<file path="src/rtl/alu_pkg.sv">
// Shared definitions for the add/subtract pipeline.
// Holds op encodings, the status-flag bundle and WIDTH-dependent limit constants.
// Limit helpers return MAX_W-bit values; callers truncate to their own WIDTH.
package alu_pkg;

  localparam logic OP_ADD = 1'b0;
  localparam logic OP_SUB = 1'b1;

  // Widest operand the limit helpers can describe.
  localparam int MAX_W = 64;

  typedef struct packed {
    logic ovf;
    logic carry;
    logic zero;
    logic neg;
  } flags_t;

  localparam int FLAGS_W = $bits(flags_t);

  // All-ones in the low w bits.
  function automatic logic [MAX_W-1:0] umax_of(input int w);
    return (w >= MAX_W) ? {MAX_W{1'b1}} : ((MAX_W'(1) << w) - MAX_W'(1));
  endfunction

  function automatic logic [MAX_W-1:0] umin_of(input int w);
    return (w > 0) ? {MAX_W{1'b0}} : {MAX_W{1'b0}};
  endfunction

  // 0111..1 in the low w bits.
  function automatic logic [MAX_W-1:0] smax_of(input int w);
    return (MAX_W'(1) << (w - 1)) - MAX_W'(1);
  endfunction

  // 1000..0 in the low w bits.
  function automatic logic [MAX_W-1:0] smin_of(input int w);
    return MAX_W'(1) << (w - 1);
  endfunction

endpackage

</file>
<file path="src/rtl/pipe_stage.sv">
// Elastic register stage: one W-bit payload slot with valid/ready.
// Ports: clk/rst, upstream in_valid/in_ready/in_data, downstream out_valid/out_ready/out_data.
// in_ready is combinational (empty, or the held beat leaves this cycle).
// Payload only loads on an accepted beat, so outputs hold still while stalled.
module pipe_stage #(
  parameter int W = 8
) (
  input  logic         clk,
  input  logic         rst,
  input  logic         in_valid,
  output logic         in_ready,
  input  logic [W-1:0] in_data,
  output logic         out_valid,
  input  logic         out_ready,
  output logic [W-1:0] out_data
);

  logic         valid;
  logic [W-1:0] data;

  assign in_ready  = !valid || out_ready;
  assign out_valid = valid;
  assign out_data  = data;

  always_ff @(posedge clk) begin
    if (rst) begin
      valid <= 1'b0;
      data  <= '0;
    end else if (in_ready) begin
      valid <= in_valid;
      if (in_valid) begin
        data <= in_data;
      end
    end
  end

endmodule

</file>
<file path="src/rtl/addsub_pipe.sv">
// Add/subtract unit with optional saturation, status flags and a valid/ready pipeline.
// Ports: clk/rst, input beat (in_valid/in_ready, in_a, in_b, in_op, in_signed, in_sat),
//        output beat (out_valid/out_ready, out_result, out_ovf, out_carry, out_zero, out_neg).
// Arithmetic is combinational ahead of the first register; the remaining LATENCY-1
// stages only carry {result, flags}. WIDTH must lie in 4..alu_pkg::MAX_W.
module addsub_pipe
  import alu_pkg::*;
#(
  parameter int WIDTH   = 32,
  parameter int LATENCY = 2
) (
  input  logic             clk,
  input  logic             rst,
  input  logic             in_valid,
  output logic             in_ready,
  input  logic [WIDTH-1:0] in_a,
  input  logic [WIDTH-1:0] in_b,
  input  logic             in_op,
  input  logic             in_signed,
  input  logic             in_sat,
  output logic             out_valid,
  input  logic             out_ready,
  output logic [WIDTH-1:0] out_result,
  output logic             out_ovf,
  output logic             out_carry,
  output logic             out_zero,
  output logic             out_neg
);

  localparam int PW = WIDTH + FLAGS_W;

  localparam logic [WIDTH-1:0] UMAX = WIDTH'(umax_of(WIDTH));
  localparam logic [WIDTH-1:0] UMIN = WIDTH'(umin_of(WIDTH));
  localparam logic [WIDTH-1:0] SMAX = WIDTH'(smax_of(WIDTH));
  localparam logic [WIDTH-1:0] SMIN = WIDTH'(smin_of(WIDTH));

  logic [WIDTH-1:0] b_eff;
  logic [WIDTH:0]   sum;
  logic             carry;
  logic             ovf_signed;
  logic [WIDTH-1:0] result;
  flags_t           flags;
  logic [PW-1:0]    payload;

  // Subtraction is A + ~B + 1; the extra sum bit is carry-out, inverted to become borrow.
  always_comb begin
    b_eff      = (in_op == OP_SUB) ? ~in_b : in_b;
    sum        = {1'b0, in_a} + {1'b0, b_eff} + {{WIDTH{1'b0}}, in_op};
    carry      = (in_op == OP_SUB) ? ~sum[WIDTH] : sum[WIDTH];
    // Like-signed addends producing a result of the other sign.
    ovf_signed = (in_a[WIDTH-1] == b_eff[WIDTH-1]) && (sum[WIDTH-1] != in_a[WIDTH-1]);

    flags.ovf   = in_signed ? ovf_signed : carry;
    flags.carry = carry;

    result = sum[WIDTH-1:0];
    if (in_sat && flags.ovf) begin
      if (in_signed) begin
        // A signed overflow always goes in A's direction.
        result = in_a[WIDTH-1] ? SMIN : SMAX;
      end else begin
        result = (in_op == OP_SUB) ? UMIN : UMAX;
      end
    end

    flags.zero = (result == '0);
    flags.neg  = in_signed & result[WIDTH-1];
  end

  assign payload = {result, flags};

  // Stage k takes its input from stage k-1 (or the arithmetic) and its ready
  // from stage k+1 (or out_ready).
  for (genvar k = 0; k < LATENCY; k++) begin : g_stage
    logic          prev_valid;
    logic [PW-1:0] prev_data;
    logic          up_ready;
    logic          valid;
    logic [PW-1:0] data;
    logic          next_ready;

    if (k == 0) begin : g_head
      assign prev_valid = in_valid;
      assign prev_data  = payload;
    end else begin : g_link
      assign prev_valid = g_stage[k-1].valid;
      assign prev_data  = g_stage[k-1].data;
    end

    if (k == LATENCY - 1) begin : g_tail
      assign next_ready = out_ready;
    end else begin : g_chain
      assign next_ready = g_stage[k+1].up_ready;
    end

    pipe_stage #(.W(PW)) u_stage (
      .clk       (clk),
      .rst       (rst),
      .in_valid  (prev_valid),
      .in_ready  (up_ready),
      .in_data   (prev_data),
      .out_valid (valid),
      .out_ready (next_ready),
      .out_data  (data)
    );
  end

  flags_t out_flags;

  assign in_ready   = g_stage[0].up_ready;
  assign out_valid  = g_stage[LATENCY-1].valid;
  assign out_result = g_stage[LATENCY-1].data[PW-1:FLAGS_W];
  assign out_flags  = flags_t'(g_stage[LATENCY-1].data[FLAGS_W-1:0]);
  assign out_ovf    = out_flags.ovf;
  assign out_carry  = out_flags.carry;
  assign out_zero   = out_flags.zero;
  assign out_neg    = out_flags.neg;

endmodule

</file>
<file path="config.mk">
export PLATFORM = asap7
export DESIGN_NAME = addsub_pipe
export DESIGN_NICKNAME = d
export VERILOG_FILES = /design/src/rtl/alu_pkg.sv /design/src/rtl/pipe_stage.sv /design/src/rtl/addsub_pipe.sv
export SDC_FILE = /design/constraint.sdc
export NUM_CORES = 1
export LEC_CHECK = 0
export BUFFER_PORTS_ARGS = -buffer_cell BUFx2_ASAP7_75t_R
export CAP_MARGIN = 40
export CORE_UTILIZATION = 56
export CORNER = WC
export CTS_CLUSTER_DIAMETER = 20
export DETAILED_ROUTE_END_ITERATION = 6
export GPL_ROUTABILITY_DRIVEN = 1
export MAX_ROUTING_LAYER = M5
export PLACE_DENSITY = 0.8
export SYNTH_ARGS = -nofsm -noshare
export SYNTH_HDL_FRONTEND = slang
export SYNTH_SLANG_ARGS = --single-unit
export TNS_END_PERCENT = 30
</file>
<file path="constraint.sdc">
# times in ps, capacitances in fF
create_clock -name clk -period 1991 [get_ports clk]
set_clock_uncertainty 10 [all_clocks]
set_input_delay 199.1 -clock clk [delete_from_list [all_inputs] [get_ports clk]]
set_output_delay 199.1 -clock clk [all_outputs]
set_load 3 [all_outputs]
</file>
Yosys cells after proc, flatten, opt, wreduce, memory -nomap -nowiden
Index checks and enable logic that the tools add are counted.
{"block": "op_classes", "n_eq_ne": 2, "n_bitwise": 3, "n_reduce_logical": 9, "muxes": 7, "addsub": 2}
{"cell": "$mux W32", "count": 5}
{"cell": "$add A32 B32 Y33", "count": 1}
{"cell": "$add A33 B1 Y33", "count": 1}
{"cell": "$logic_not A32 Y1", "count": 1}
{"cell": "$not A32 Y32", "count": 1}
{"cell": "$reduce_and A2 Y1", "count": 2}
{"cell": "$logic_and A1 B1 Y1", "count": 2}
{"cell": "$logic_not A1 Y1", "count": 2}
{"cell": "$logic_or A1 B1 Y1", "count": 2}
{"cell": "$mux W1", "count": 2}
{"cell": "$and A1 B1 Y1", "count": 1}
{"cell": "$eq A1 B1 Y1", "count": 1}
{"cell": "$ne A1 B1 Y1", "count": 1}
{"cell": "$not A1 Y1", "count": 1}
{"block": "word_totals", "in_bits": 71, "word_cells": 27, "reg_bits": 74}

Depth between registers and ports, before layout
Gate-level depths: netlist of run 1.
{"block": "depth", "ltp_word": 10, "ltp_mapped": 23, "ltp_nobuf": 14}

By module
Synthesis of run 1 repeated with hierarchy kept, for this count alone.
{"block": "hier_totals", "hier_cells": 1023, "area_unflattened_um2": 121.437}
{"module": "addsub_pipe", "n_inst": 1, "seq_area_each_um2": 0.000, "cells_per_inst": 627, "area_each_um2": 69.153}
{"module": "pipe_stage", "n_inst": 2, "seq_area_each_um2": 10.789, "cells_per_inst": 198, "area_each_um2": 26.142}

Worst setup path after synthesis of run 1
OpenSTA, ideal clock, no wires.
{"block": "synth_timing", "path_type": "input-to-reg", "from": "input port in_op", "to": "register g_stage[0].u_stage.data[1]", "slack_ps": 799.7, "t_required_ps": 1952.4, "t_arrival_ps": 1152.7, "setup_ps": 28.6, "n_path_buf": 9, "cell_stages": 22, "path_cell_list": "BUFx6f BUFx4f BUFx3 BUFx3 BUFx3 BUFx2 BUFx2 XNOR2x2 FAx1 OR2x2 MAJx2 AO32x1 BUFx2 AOI22x1 OA222x2 AO211x2 OA21x2 BUFx3 NAND2x1 OA21x2 AND5x1 AO31x2"}
{"block": "synth_via", "elab_chain_cells": 9}
{"element": "start, declared", "line_no": "addsub_pipe.sv:18", "rtl": "input logic in_op,"}
{"element": "$mux W32", "line_no": "addsub_pipe.sv:47", "rtl": "b_eff = (in_op == OP_SUB) ? ~in_b : in_b;"}
{"element": "$add A32 B32 Y33", "line_no": "addsub_pipe.sv:48", "rtl": "sum = {1'b0, in_a} + {1'b0, b_eff} + {{WIDTH{1'b0}}, in_op};"}
{"element": "$add A33 B1 Y33", "line_no": "addsub_pipe.sv:48"}
{"element": "$ne A1 B1 Y1 or $not A1 Y1 (tied branches)", "line_no": "addsub_pipe.sv:51, addsub_pipe.sv:49"}
{"element": "$logic_and A1 B1 Y1 or $mux W1 (tied branches)", "line_no": "addsub_pipe.sv:51, addsub_pipe.sv:49"}
{"element": "$mux W1", "line_no": "addsub_pipe.sv:53", "rtl": "flags.ovf = in_signed ? ovf_signed : carry;"}
{"element": "$logic_and A1 B1 Y1", "line_no": "addsub_pipe.sv:57", "rtl": "if (in_sat && flags.ovf) begin"}
{"element": "$mux W32 (*)", "line_no": "addsub_pipe.sv:57"}
{"element": "$logic_not A32 Y1 (*)", "line_no": "addsub_pipe.sv:66", "rtl": "flags.zero = (result == '0);"}
{"element": "end signal, assigned", "line_no": "pipe_stage.sv:32", "rtl": "data <= in_data;"}
{"element": "end, declared", "line_no": "pipe_stage.sv:19", "rtl": "logic [W-1:0] data;"}
Every way passes the cells marked *; elsewhere a longest branch is shown, timed or not.
A chain may end at the register's enable or synchronous reset.

Worst setup path in the final report of run 1
Same ends and word-level chain as after synthesis.

==> flow_metrics.env, run 1 <==
export IMPL_status="completed"
export IMPL_drv_cap=0
export IMPL_row_count=53
export IMPL_die_h_um=16.45
export IMPL_grt_pass1_wl_um=3532
export IMPL_cp_arrival_ps=1120
export IMPL_via_per_inst=7.781
export IMPL_dpl_cell_area_um2=119.5
export IMPL_dr_pass1_iters=4
export IMPL_nFillCells=1138
export IMPL_core_area_um2=206.3
export IMPL_area_delta_synth_final_pct=3.839
export IMPL_rsz0062_at_grt="false"
export IMPL_slew_violations=0
export IMPL_hpwl_um=1759
export IMPL_pre_cts_ws_ps=841.6
export IMPL_slowest_stage="BUFx2"
export IMPL_ctsResizeCount=0
export IMPL_ys_flop_type="DFFHQNx1"
export IMPL_seq_area_frac_synth_pct=18.45
export IMPL_place_gp_congestion=0.6192
export IMPL_postCtsSetupBuffers=0
export IMPL_grt_max_degree=61
export IMPL_grtUsageTotal_pct=12.60
export IMPL_ant_nets=0
export IMPL_async_flop_share_pct=0
export IMPL_slew_headroom_pct=20.35
export IMPL_clock_path_buffers=2
export IMPL_total_leakage_power_uw=1.288
export IMPL_setup_slack_ps=930.4
export IMPL_synthTopCellsByArea="DFFHQNx1 18%, XNOR2x2 11%, OA211x2 8.6%, AO21x1 6.9%, BUFx2 6.0%"
export IMPL_die_w_um=16.45
export IMPL_cts_root_buf="BUFx4"
export IMPL_synth_top_area_share_pct=18.45
export IMPL_whs_ps=80.07
export IMPL_io_buffers=108
export IMPL_synthCells=1004
export IMPL_clkTransAtPathRegs_ps=32
export IMPL_cp_slowest_stage_delay_ps=113
export IMPL_synth_most_common_cell="INVx1"
export IMPL_crit_family="compound AO/OA/AOI/OAI gates"
export IMPL_vias=8754
export IMPL_htree_levels=3
export IMPL_p_per_area_nw_per_um2=1072
export IMPL_wirelength_um=2187
export IMPL_cts_buffers=9
export IMPL_tritoncts="done"
export IMPL_io_pins=109
export IMPL_synth_cell_area_um2=117.0
export IMPL_clk_insertion_delay_late_ps=90
export IMPL_grt_pass1_vias=7714
export IMPL_synthTopCellsByCount="105 x INVx1, 96 x BUFx2, 92 x AO21x1, 86 x OA211x2, 80 x XNOR2x2"
export IMPL_drt_iter0_drc=274
export IMPL_cts_sinks=74
export IMPL_period_minus_slack_ps=1061
export IMPL_cts_hold_buffers_added=0
export IMPL_cp_common_cell="AO31x2"
export IMPL_fin_tns_setup_ps=0
export IMPL_start_util_pct=56.70
export IMPL_ir_worst_vdd_uv=509.6
export IMPL_criticalPathCategory="in -> reg"
export IMPL_setup_violations=0
export IMPL_yosysWarningCount=1
export IMPL_multiInputGateArea_um2=81.97
export IMPL_antenna_cells=0
export IMPL_fin_area_um2=121.5
export IMPL_endpoint_kind="flop"
export IMPL_fin_nets=1087
export IMPL_drc=0
export IMPL_wire_per_inst_um=1.944
export IMPL_regArea_um2=21.58
export IMPL_synth_net_count=1076
export IMPL_synth_avg_cell_area_um2=0.1165
export IMPL_grt_overflow=0
export IMPL_worstMarginPinSlew_ps=254.9
export IMPL_start_kind="input port"
export IMPL_timing_fmax_mhz=942.9
export IMPL_finalCritPeriodShare_pct=53.27
export IMPL_cp_required_ps=2050
export IMPL_crit_fanout=53
export IMPL_die_area_um2=270.7
export IMPL_path_cells="BUFx4 > INVx3 > BUFx2 > AO21x1 > AO32x1 > AOI21x1 > OAI21x1 > AO221x2 > AO211x2 > NAND2x1 > AO31x2 > AND5x1 > AO31x2"
export IMPL_drive_above_1_share_pct=42.10
export IMPL_critPathBufInv=3
export IMPL_hold_viol=0
export IMPL_hold_path_class="reg -> reg"
export IMPL_synth_area_leader_cell="DFFHQNx1"
export IMPL_yosysUniqueCellTypes=45
export IMPL_ys_seq_elements=74
==> final cells by class <==
class	instances	share of cell area, %
well taps	106	2.545
repair buffers	112	6.758
flip-flops and latches	74	17.76
multi-input cells	712	67.48
clock buffers	15	1.596
inverters	106	3.853
==> state kept, by name, indices dropped and copies added (netlist names) <==
signal and count:
g_stage.u_stage.out_data 72, g_stage.u_stage.out_valid 2
==> report_power, final <==
| part | internal, µW | leakage (µW) | switching, µW |
|---|---|---|---|
| logic | 32.3 | 1.05 | 30.8 |
| registers | 39.1 | 0.205 | 1.59 |
| clock network | 14.1 | 0.0347 | 11.0 |
==> stage by stage <==
step	std cells	total power, µW	utilization (%)
after floorplan	1004	99.06	-
after global placement	1110	105.6	57.93
after detailed placement	1110	106.2	57.93
after CTS	1125	130.3	58.87
after global routing	1125	134.4	58.87
final	1125	130.2	58.87
==> kinds of logic after synthesis <==
| logic type | Yosys count | share of synthesized area [%] |
|---|---|---|
| xor+xnor | 95 | 13.06 |
| compound gates | 337 | 34.86 |
| simple gates | 272 | 21.19 |
| flops | 74 | 18.45 |
| fa+ha+maj | 8 | 0.9597 |
| buf+inv | 218 | 11.48 |
==> worst reg2reg max path, stage delays in order, from the launching register on <==
cell and delay (ps):
DFFHQNx1 167, OR3x1 79, AND2x2 110, NAND3x1 33
OR5x1 77, OR4x1 60, AOI211x1 29, AO31x2 34
==> placed cells by master, fill, tap and decap left out, types with 7 or more instances in the layout <==
cell      netlist  layout
AOI21x1        14      14
AOI211x1       26      26
AND4x1          7       7
BUFx4           0      10
AO22x1         12      12
DFFHQNx1       74      74
XOR2x2         12      12
OA21x2         28      28
AND3x1         44      44
NAND2x1        52      52
OR3x1          46      46
OR2x2          15      15
XNOR2x2        80      80
OAI21x1         8       8
MAJx2           7       7
OA211x2        86      86
AND2x2         54      54
AO32x1          9       9
NOR2x1         37      37
AO21x1         92      92
INVx1         105     104
AO221x1        38      38
BUFx2          96     112
==> path summary, 6_finish.rpt <==
check                                      start                             end  slack [ps]  depth (start not counted)
setup / recovery                           in_op  g_stage[0].u_stage.out_data[1]         930                         13
hold / removal    g_stage[0].u_stage.out_data[5]  g_stage[0].u_stage.out_data[5]          80                          1
setup reg to reg    g_stage[0].u_stage.out_valid  g_stage[0].u_stage.out_data[1]        1374                          7
hold reg to reg   g_stage[0].u_stage.out_data[5]  g_stage[0].u_stage.out_data[5]          80                          1
==> routing by layer <==
metal  vias to the layer above  GRT usage [%]  wire (µm)
M3                         447          18.94       1034
M2                        4720          24.63        910
M1                        3536              -          -
M5                           0          1.785         45
M4                          51          1.663        196
M7                           -              -          0
M6                           0              -          0
Power figures use the tool's default switching activity.
==> run 2: changes to the inputs <==
- ABC_AREA: default -> 1
- CORE_UTILIZATION: 56 -> 54
- PLACE_DENSITY: 0.8 -> 0.81
- clock period: 1991 -> 881 ps (I/O delays scaled with it)
==> flow_metrics.env, run 2 <==
export IMPL_row_count=51
export IMPL_path_cells="BUFx3 > BUFx6f > INVx2 > NOR2x1 > NOR2x1 > FAx1 > INVx1 > NOR3x1 > AOI21x1 > OAI21x1 > NAND2x1 > AOI21x1 > NOR3x1 > OAI21x1 > AOI21x1 > BUFx2 > NOR2x1 > AOI21x1 > NOR2x1 > NAND2x1 > NOR3x1 > NAND2x1 > AOI21x1"
export IMPL_cp_common_cell="AOI21x1"
export IMPL_die_area_um2=255.6
export IMPL_timing_fmax_mhz=1255
export IMPL_seq_area_frac_synth_pct=20.43
export IMPL_start_kind="input port"
export IMPL_wire_per_inst_um=1.588
export IMPL_tritoncts="done"
export IMPL_criticalPathCategory="in -> reg"
export IMPL_nFillCells=1087
export IMPL_p_per_area_nw_per_um2=2628
export IMPL_worstMarginPinSlew_ps=231.7
export IMPL_grt_pass1_wl_um=2905
export IMPL_drt_iter0_drc=130
export IMPL_slew_headroom_pct=27.59
export IMPL_clkTransAtPathRegs_ps=34
export IMPL_p_clk_share_pct=16.7
export IMPL_cp_slowest_stage_delay_ps=71
export IMPL_grt_pass1_vias=6525
export IMPL_comb_power_share_pct=51.9
export IMPL_io_buffers=108
export IMPL_clock_path_buffers=2
export IMPL_synth_area_leader_cell="DFFHQNx1"
export IMPL_async_flop_share_pct=0
export IMPL_hold_path_class="in -> reg"
export IMPL_period_minus_slack_ps=797.1
export IMPL_fin_cells=1081
export IMPL_cts_root_buf="BUFx4"
export IMPL_yosysUniqueCellTypes=31
export IMPL_grt_overflow=0
export IMPL_synth_net_count=1001
export IMPL_synth_cell_area_um2=105.6
export IMPL_area_delta_synth_final_pct=5.991
export IMPL_grt_max_degree=73
export IMPL_cts_hold_buffers_added=0
export IMPL_fin_nets=1047
export IMPL_vias=6910
export IMPL_endpoint_kind="flop"
export IMPL_r2r_slack_ps=276
export IMPL_start_util_pct=55.06
export IMPL_wirelength_um=1717
export IMPL_die_h_um=15.99
export IMPL_synth_top_area_share_pct=20.43
export IMPL_layout_commonest_cell="INVx1"
export IMPL_via_per_inst=6.392
export IMPL_ir_worst_vdd_uv=917.7
export IMPL_slowest_stage="BUFx2"
export IMPL_drc=0
export IMPL_die_w_um=15.99
export IMPL_setup_violations=0
export IMPL_ctsResizeCount=0
export IMPL_synth_avg_cell_area_um2=0.1137
export IMPL_power_switching_share_pct=38.24
export IMPL_ys_seq_elements=74
export IMPL_finalCritPeriodShare_pct=90.47
export IMPL_ys_flop_type="DFFHQNx1"
export IMPL_cp_arrival_ps=851
export IMPL_postCtsSetupBuffers=0
export IMPL_final_cell_mix="131 x INVx1, 128 x NAND2x1, 117 x BUFx2"
export IMPL_crit_fanout=25
export IMPL_post_route_util_pct=58.36
export IMPL_hold_path_startpoint="in_valid"
export IMPL_largest_register_ff_count=72
export IMPL_place_gp_congestion=0.6410
export IMPL_cts_buffers=9
export IMPL_synthCells=929
export IMPL_synth_most_common_cell="INVx1"
export IMPL_cell_internal_pwr_uw=180.5
export IMPL_drv_cap=0
export IMPL_whs_path_depth=2
export IMPL_io_pins=109
export IMPL_grtUsageTotal_pct=10.86
export IMPL_pwr_share_seq_pct=31.4
export IMPL_clk_insertion_delay_late_ps=90
export IMPL_rsz0062_at_grt="false"
export IMPL_slew_violations=0
export IMPL_reg2reg_from="g_stage[1].u_stage.out_valid"
export IMPL_reg2reg_to="g_stage[0].u_stage.out_data[5]"
export IMPL_hold_end="g_stage[0].u_stage.out_valid"
export IMPL_switchingPower_uw=112.5
export IMPL_htree_levels=3
export IMPL_core_area_um2=191.8
export IMPL_yosysWarningCount=1
export IMPL_status="completed"
export IMPL_dp_cells=1066
export IMPL_synthTopCellsByArea="DFFHQNx1 20%, NAND2x1 11%, XOR2x2 9.6%, OAI21x1 9.2%, NOR2x1 8.9%"
export IMPL_cts_sinks=74
export IMPL_hold_viol=0
export IMPL_drive_above_1_share_pct=33.91
export IMPL_dr_pass1_iters=4
export IMPL_antenna_cells=0
export IMPL_synthTopCellsByCount="132 x INVx1, 128 x NAND2x1, 108 x NOR2x1, 83 x OAI21x1, 76 x BUFx2"
export IMPL_hpwl_um=1489
export IMPL_reg2regPathDepth=7
export IMPL_ant_nets=0
export IMPL_cp_required_ps=935
export IMPL_fin_tns_setup_ps=0
export IMPL_total_leakage_power_uw=1.174
## run 2: how the worst max path moves through the flow
| stage | start | to | slack (ps) | depth (start not counted) |
|---|---|---|---|---|
| 2_1_floorplan | in_op | g_stage[0].u_stage.out_data[1] | 72 | 22 |
| 4_1_cts | in_op | g_stage[0].u_stage.out_data[1] | 87 | 23 |
| 6_report | in_op | g_stage[0].u_stage.out_data[1] | 84 | 23 |
| 3_5_place_dp | in_op | g_stage[0].u_stage.out_data[1] | -9 | 23 |
| 3_3_place_gp | in_op | g_stage[0].u_stage.out_data[1] | 13 | 21 |
| 5_1_grt | in_op | g_stage[0].u_stage.out_data[1] | 52 | 23 |
## run 2: cell families (layout without fill, tap and decap cells)
group / count (synthesis) / count (layout) / share of synthesized area (%)
buf+inv: 220 / 270 / 12.51
flops: 74 / 74 / 20.43
xor+xnor: 102 / 102 / 15.56
simple gates: 279 / 279 / 24.14
compound gates: 251 / 251 / 26.93
fa+ha+maj: 3 / 3 / 0.4417
## run 2: power by group through the flow
| stage | combinational, µW | clock, µW | sequential, µW |
|---|---|---|---|
| floorplan | 137 | 0 | 94.9 |
| global placement | 152 | 0 | 95.3 |
| finish | 153 | 49.1 | 92.5 |
| global route | 161 | 52.3 | 92.8 |
| CTS | 153 | 49.5 | 92.6 |
| detailed placement | 153 | 0 | 95.4 |
## run 2: layout make-up
| type | instances | area, µm² | share of cell area (%) |
|---|---|---|---|
| flip-flops and latches | 74 | 21.58 | 19.27 |
| multi-input cells | 635 | 70.84 | 63.28 |
| well taps | 102 | 2.974 | 2.657 |
| clock buffers | 14 | 1.545 | 1.380 |
| inverters | 134 | 5.905 | 5.274 |
| clock inverters | 1 | 0.07290 | 0.06511 |
| repair buffers | 121 | 9.040 | 8.074 |
## run 2: per-layer routing
metal | wire length (µm) | vias up | GRT usage (%)
M1 | - | 2982 | -
M2 | 751 | 3623 | 20.56
M3 | 803 | 249 | 15.95
M4 | 97 | 56 | 1.679
M5 | 65 | 0 | 2.511
M6 | 0 | 0 | -
M7 | 0 | - | -
## run 2: through the flow
stage          power (µW)  cell area, µm²  hold WS [ps]  worst slack (ps)
4_1_cts             295.4           112.0         24.22             87.36
6_report            294.2           112.0         26.32             83.92
3_3_place_gp        247.4           110.3         76.31             13.14
2_1_floorplan       232.2           105.6         72.62             71.70
3_5_place_dp        248.4           110.3         77.33            -9.366
5_1_grt             305.9           112.0         19.46             52.26
## run 2: critical path: cells and delay by family
kind | cells | cell delay [ps]
and+or+nand+nor | 10 | 256
buffers and inverters | 5 | 253
AOI/OAI and AO/OA | 7 | 185
adders and majority gates | 1 | 56
==> run 3: changes to the inputs <==
- ABC_AREA: 1 -> 0
- GPL_ROUTABILITY_DRIVEN: 1 -> 0
- PLACE_DENSITY: 0.81 -> 0.8
- SKIP_CTS_REPAIR_TIMING: default -> 1
==> flow_metrics.env, run 3 (same netlist as run 1, synthesis figures left out) <==
export IMPL_status="completed"
export IMPL_slew_violations=0
export IMPL_reg2reg_from="g_stage[0].u_stage.out_valid"
export IMPL_tritoncts="done"
export IMPL_nFillCells=1162
export IMPL_dp_cells=1123
export IMPL_layout_commonest_cell="BUFx2"
export IMPL_drive_above_1_share_pct=42.87
export IMPL_die_h_um=16.72
export IMPL_reg2regPathDepth=7
export IMPL_slowest_stage="AO221x2"
export IMPL_dr_pass1_iters=4
export IMPL_worstMarginPinSlew_ps=258.2
export IMPL_drv_cap=0
export IMPL_critPathBufInv=4
export IMPL_wirelength_um=2193
export IMPL_htree_levels=3
export IMPL_clock_path_buffers=2
export IMPL_drc=0
export IMPL_cts_buffers=9
export IMPL_cp_slowest_stage_delay_ps=75
export IMPL_hold_end="g_stage[0].u_stage.out_valid"
export IMPL_fin_cells=1139
export IMPL_start_util_pct=54.62
export IMPL_slew_headroom_pct=19.32
export IMPL_start_kind="input port"
export IMPL_ir_worst_vdd_uv=1151
export IMPL_crit_fanout=43
export IMPL_criticalPathCategory="in -> reg"
export IMPL_hpwl_um=1793
export IMPL_io_pins=109
export IMPL_die_area_um2=279.5
export IMPL_grtUsageTotal_pct=12.13
export IMPL_hold_path_startpoint="in_valid"
export IMPL_core_area_um2=214.2
export IMPL_reg2reg_to="g_stage[0].u_stage.out_data[1]"
export IMPL_fin_nets=1098
export IMPL_p_per_area_nw_per_um2=2364
export IMPL_grt_pass1_vias=7852
export IMPL_drt_iter0_drc=226
export IMPL_clk_insertion_delay_late_ps=91
export IMPL_vias=8765
export IMPL_cts_root_buf="BUFx4"
export IMPL_grt_max_degree=61
export IMPL_via_per_inst=7.695
export IMPL_setup_violations=0
export IMPL_cp_common_cell="BUFx3"
export IMPL_r2r_slack_ps=255
export IMPL_antenna_cells=0
export IMPL_period_minus_slack_ps=756.2
export IMPL_cp_arrival_ps=827
export IMPL_whs_ps=25.41
export IMPL_post_route_util_pct=57.28
export IMPL_clkTransAtPathRegs_ps=32
export IMPL_crit_family="compound AO/OA/AOI/OAI gates"
export IMPL_hold_viol=0
export IMPL_grt_overflow=0
export IMPL_io_buffers=108
export IMPL_hold_path_class="in -> reg"
export IMPL_crit_cells=14
export IMPL_total_leakage_power_uw=1.309
export IMPL_largest_register_ff_count=72
export IMPL_finalCritPeriodShare_pct=85.84
export IMPL_path_cells="BUFx4 > BUFx6f > BUFx3 > AND3x1 > AO21x1 > AND2x2 > NAND3x1 > OAI21x1 > AO221x2 > AOI211x1 > OA21x2 > BUFx3 > OR3x1 > OA211x2"
export IMPL_rsz0062_at_grt="false"
export IMPL_row_count=54
export IMPL_pre_cts_ws_ps=32.08
export IMPL_area_delta_synth_final_pct=4.874
export IMPL_wire_per_inst_um=1.925
export IMPL_setup_slack_ps=124.8
export IMPL_ant_nets=0
export IMPL_grt_pass1_wl_um=3599
export IMPL_die_w_um=16.72
export IMPL_timing_fmax_mhz=1322
export IMPL_cp_required_ps=951
export IMPL_fin_tns_setup_ps=0
export IMPL_endpoint_kind="flop"
export IMPL_whs_path_depth=3
export IMPL_cts_sinks=74
export IMPL_final_cell_mix="117 x BUFx2, 104 x INVx1, 92 x AO21x1"
[run 3: cell types whose count changed in the layout (fill, tap and decap cells not counted), sizes merged, moves of 35 or more]
cell   delta
NAND2    -79
OAI21    -75
NOR2     -73
AO21     +63
XOR2     -55
AOI21    -52
XNOR2    +48
OR3      +43
AND3     +40
AO221    +38
AND2     +35
[run 3: worst reg2reg max path, delay by kind of cell, from the launching register on]
kind | cells | stage delay [ps]
DFF | 1 | 167
and+or+nand+nor | 5 | 366
AOI/OAI and AO/OA | 2 | 65
[run 3: metal layers]
metal  up-vias  global-route usage [%]  wire [µm]
M1        3560                       -          -
M2        4723                   23.60        926
M3         432                   18.41       1050
M4          50                   1.368        167
M5           0                   1.822         49
M6           0                       -          0
M7           -                       -          0
[run 3: layout make-up]
type | count | area, µm² | area share, %
multi-input combinational | 712 | 82.14 | 66.96
sequential | 74 | 21.58 | 17.59
timing repair buffer | 123 | 9.302 | 7.583
inverter | 106 | 4.680 | 3.815
tap | 108 | 3.149 | 2.567
clock buffer | 16 | 1.823 | 1.486
[run 3: how the worst max path moves through the flow]
stage          slack, ps                               to   from
3_5_place_dp          32   g_stage[0].u_stage.out_data[1]  in_op
2_1_floorplan        -66   g_stage[0].u_stage.out_data[1]  in_op
4_1_cts              128  g_stage[0].u_stage.out_data[13]  in_op
3_3_place_gp          39   g_stage[0].u_stage.out_data[1]  in_op
6_report             125  g_stage[0].u_stage.out_data[13]  in_op
5_1_grt               97  g_stage[0].u_stage.out_data[13]  in_op
[run 3: power by group]
| group | total (µW) | internal (µW) | switching, µW |
|---|---|---|---|
| registers | 92.1 | 88.3 | 3.51 |
| logic | 145 | 74.1 | 69.9 |
| clock network | 52.9 | 28.3 | 24.6 |
| total | 290 | 191 | 98.0 |
[run 3: stage by stage]
stage	power, µW	area [µm²]
after detailed placement	239.7	120.9
after global routing	300.2	122.7
after global placement	238.5	120.9
after CTS	290.5	122.7
after floorplan	224.4	118.5
final	290.0	122.7
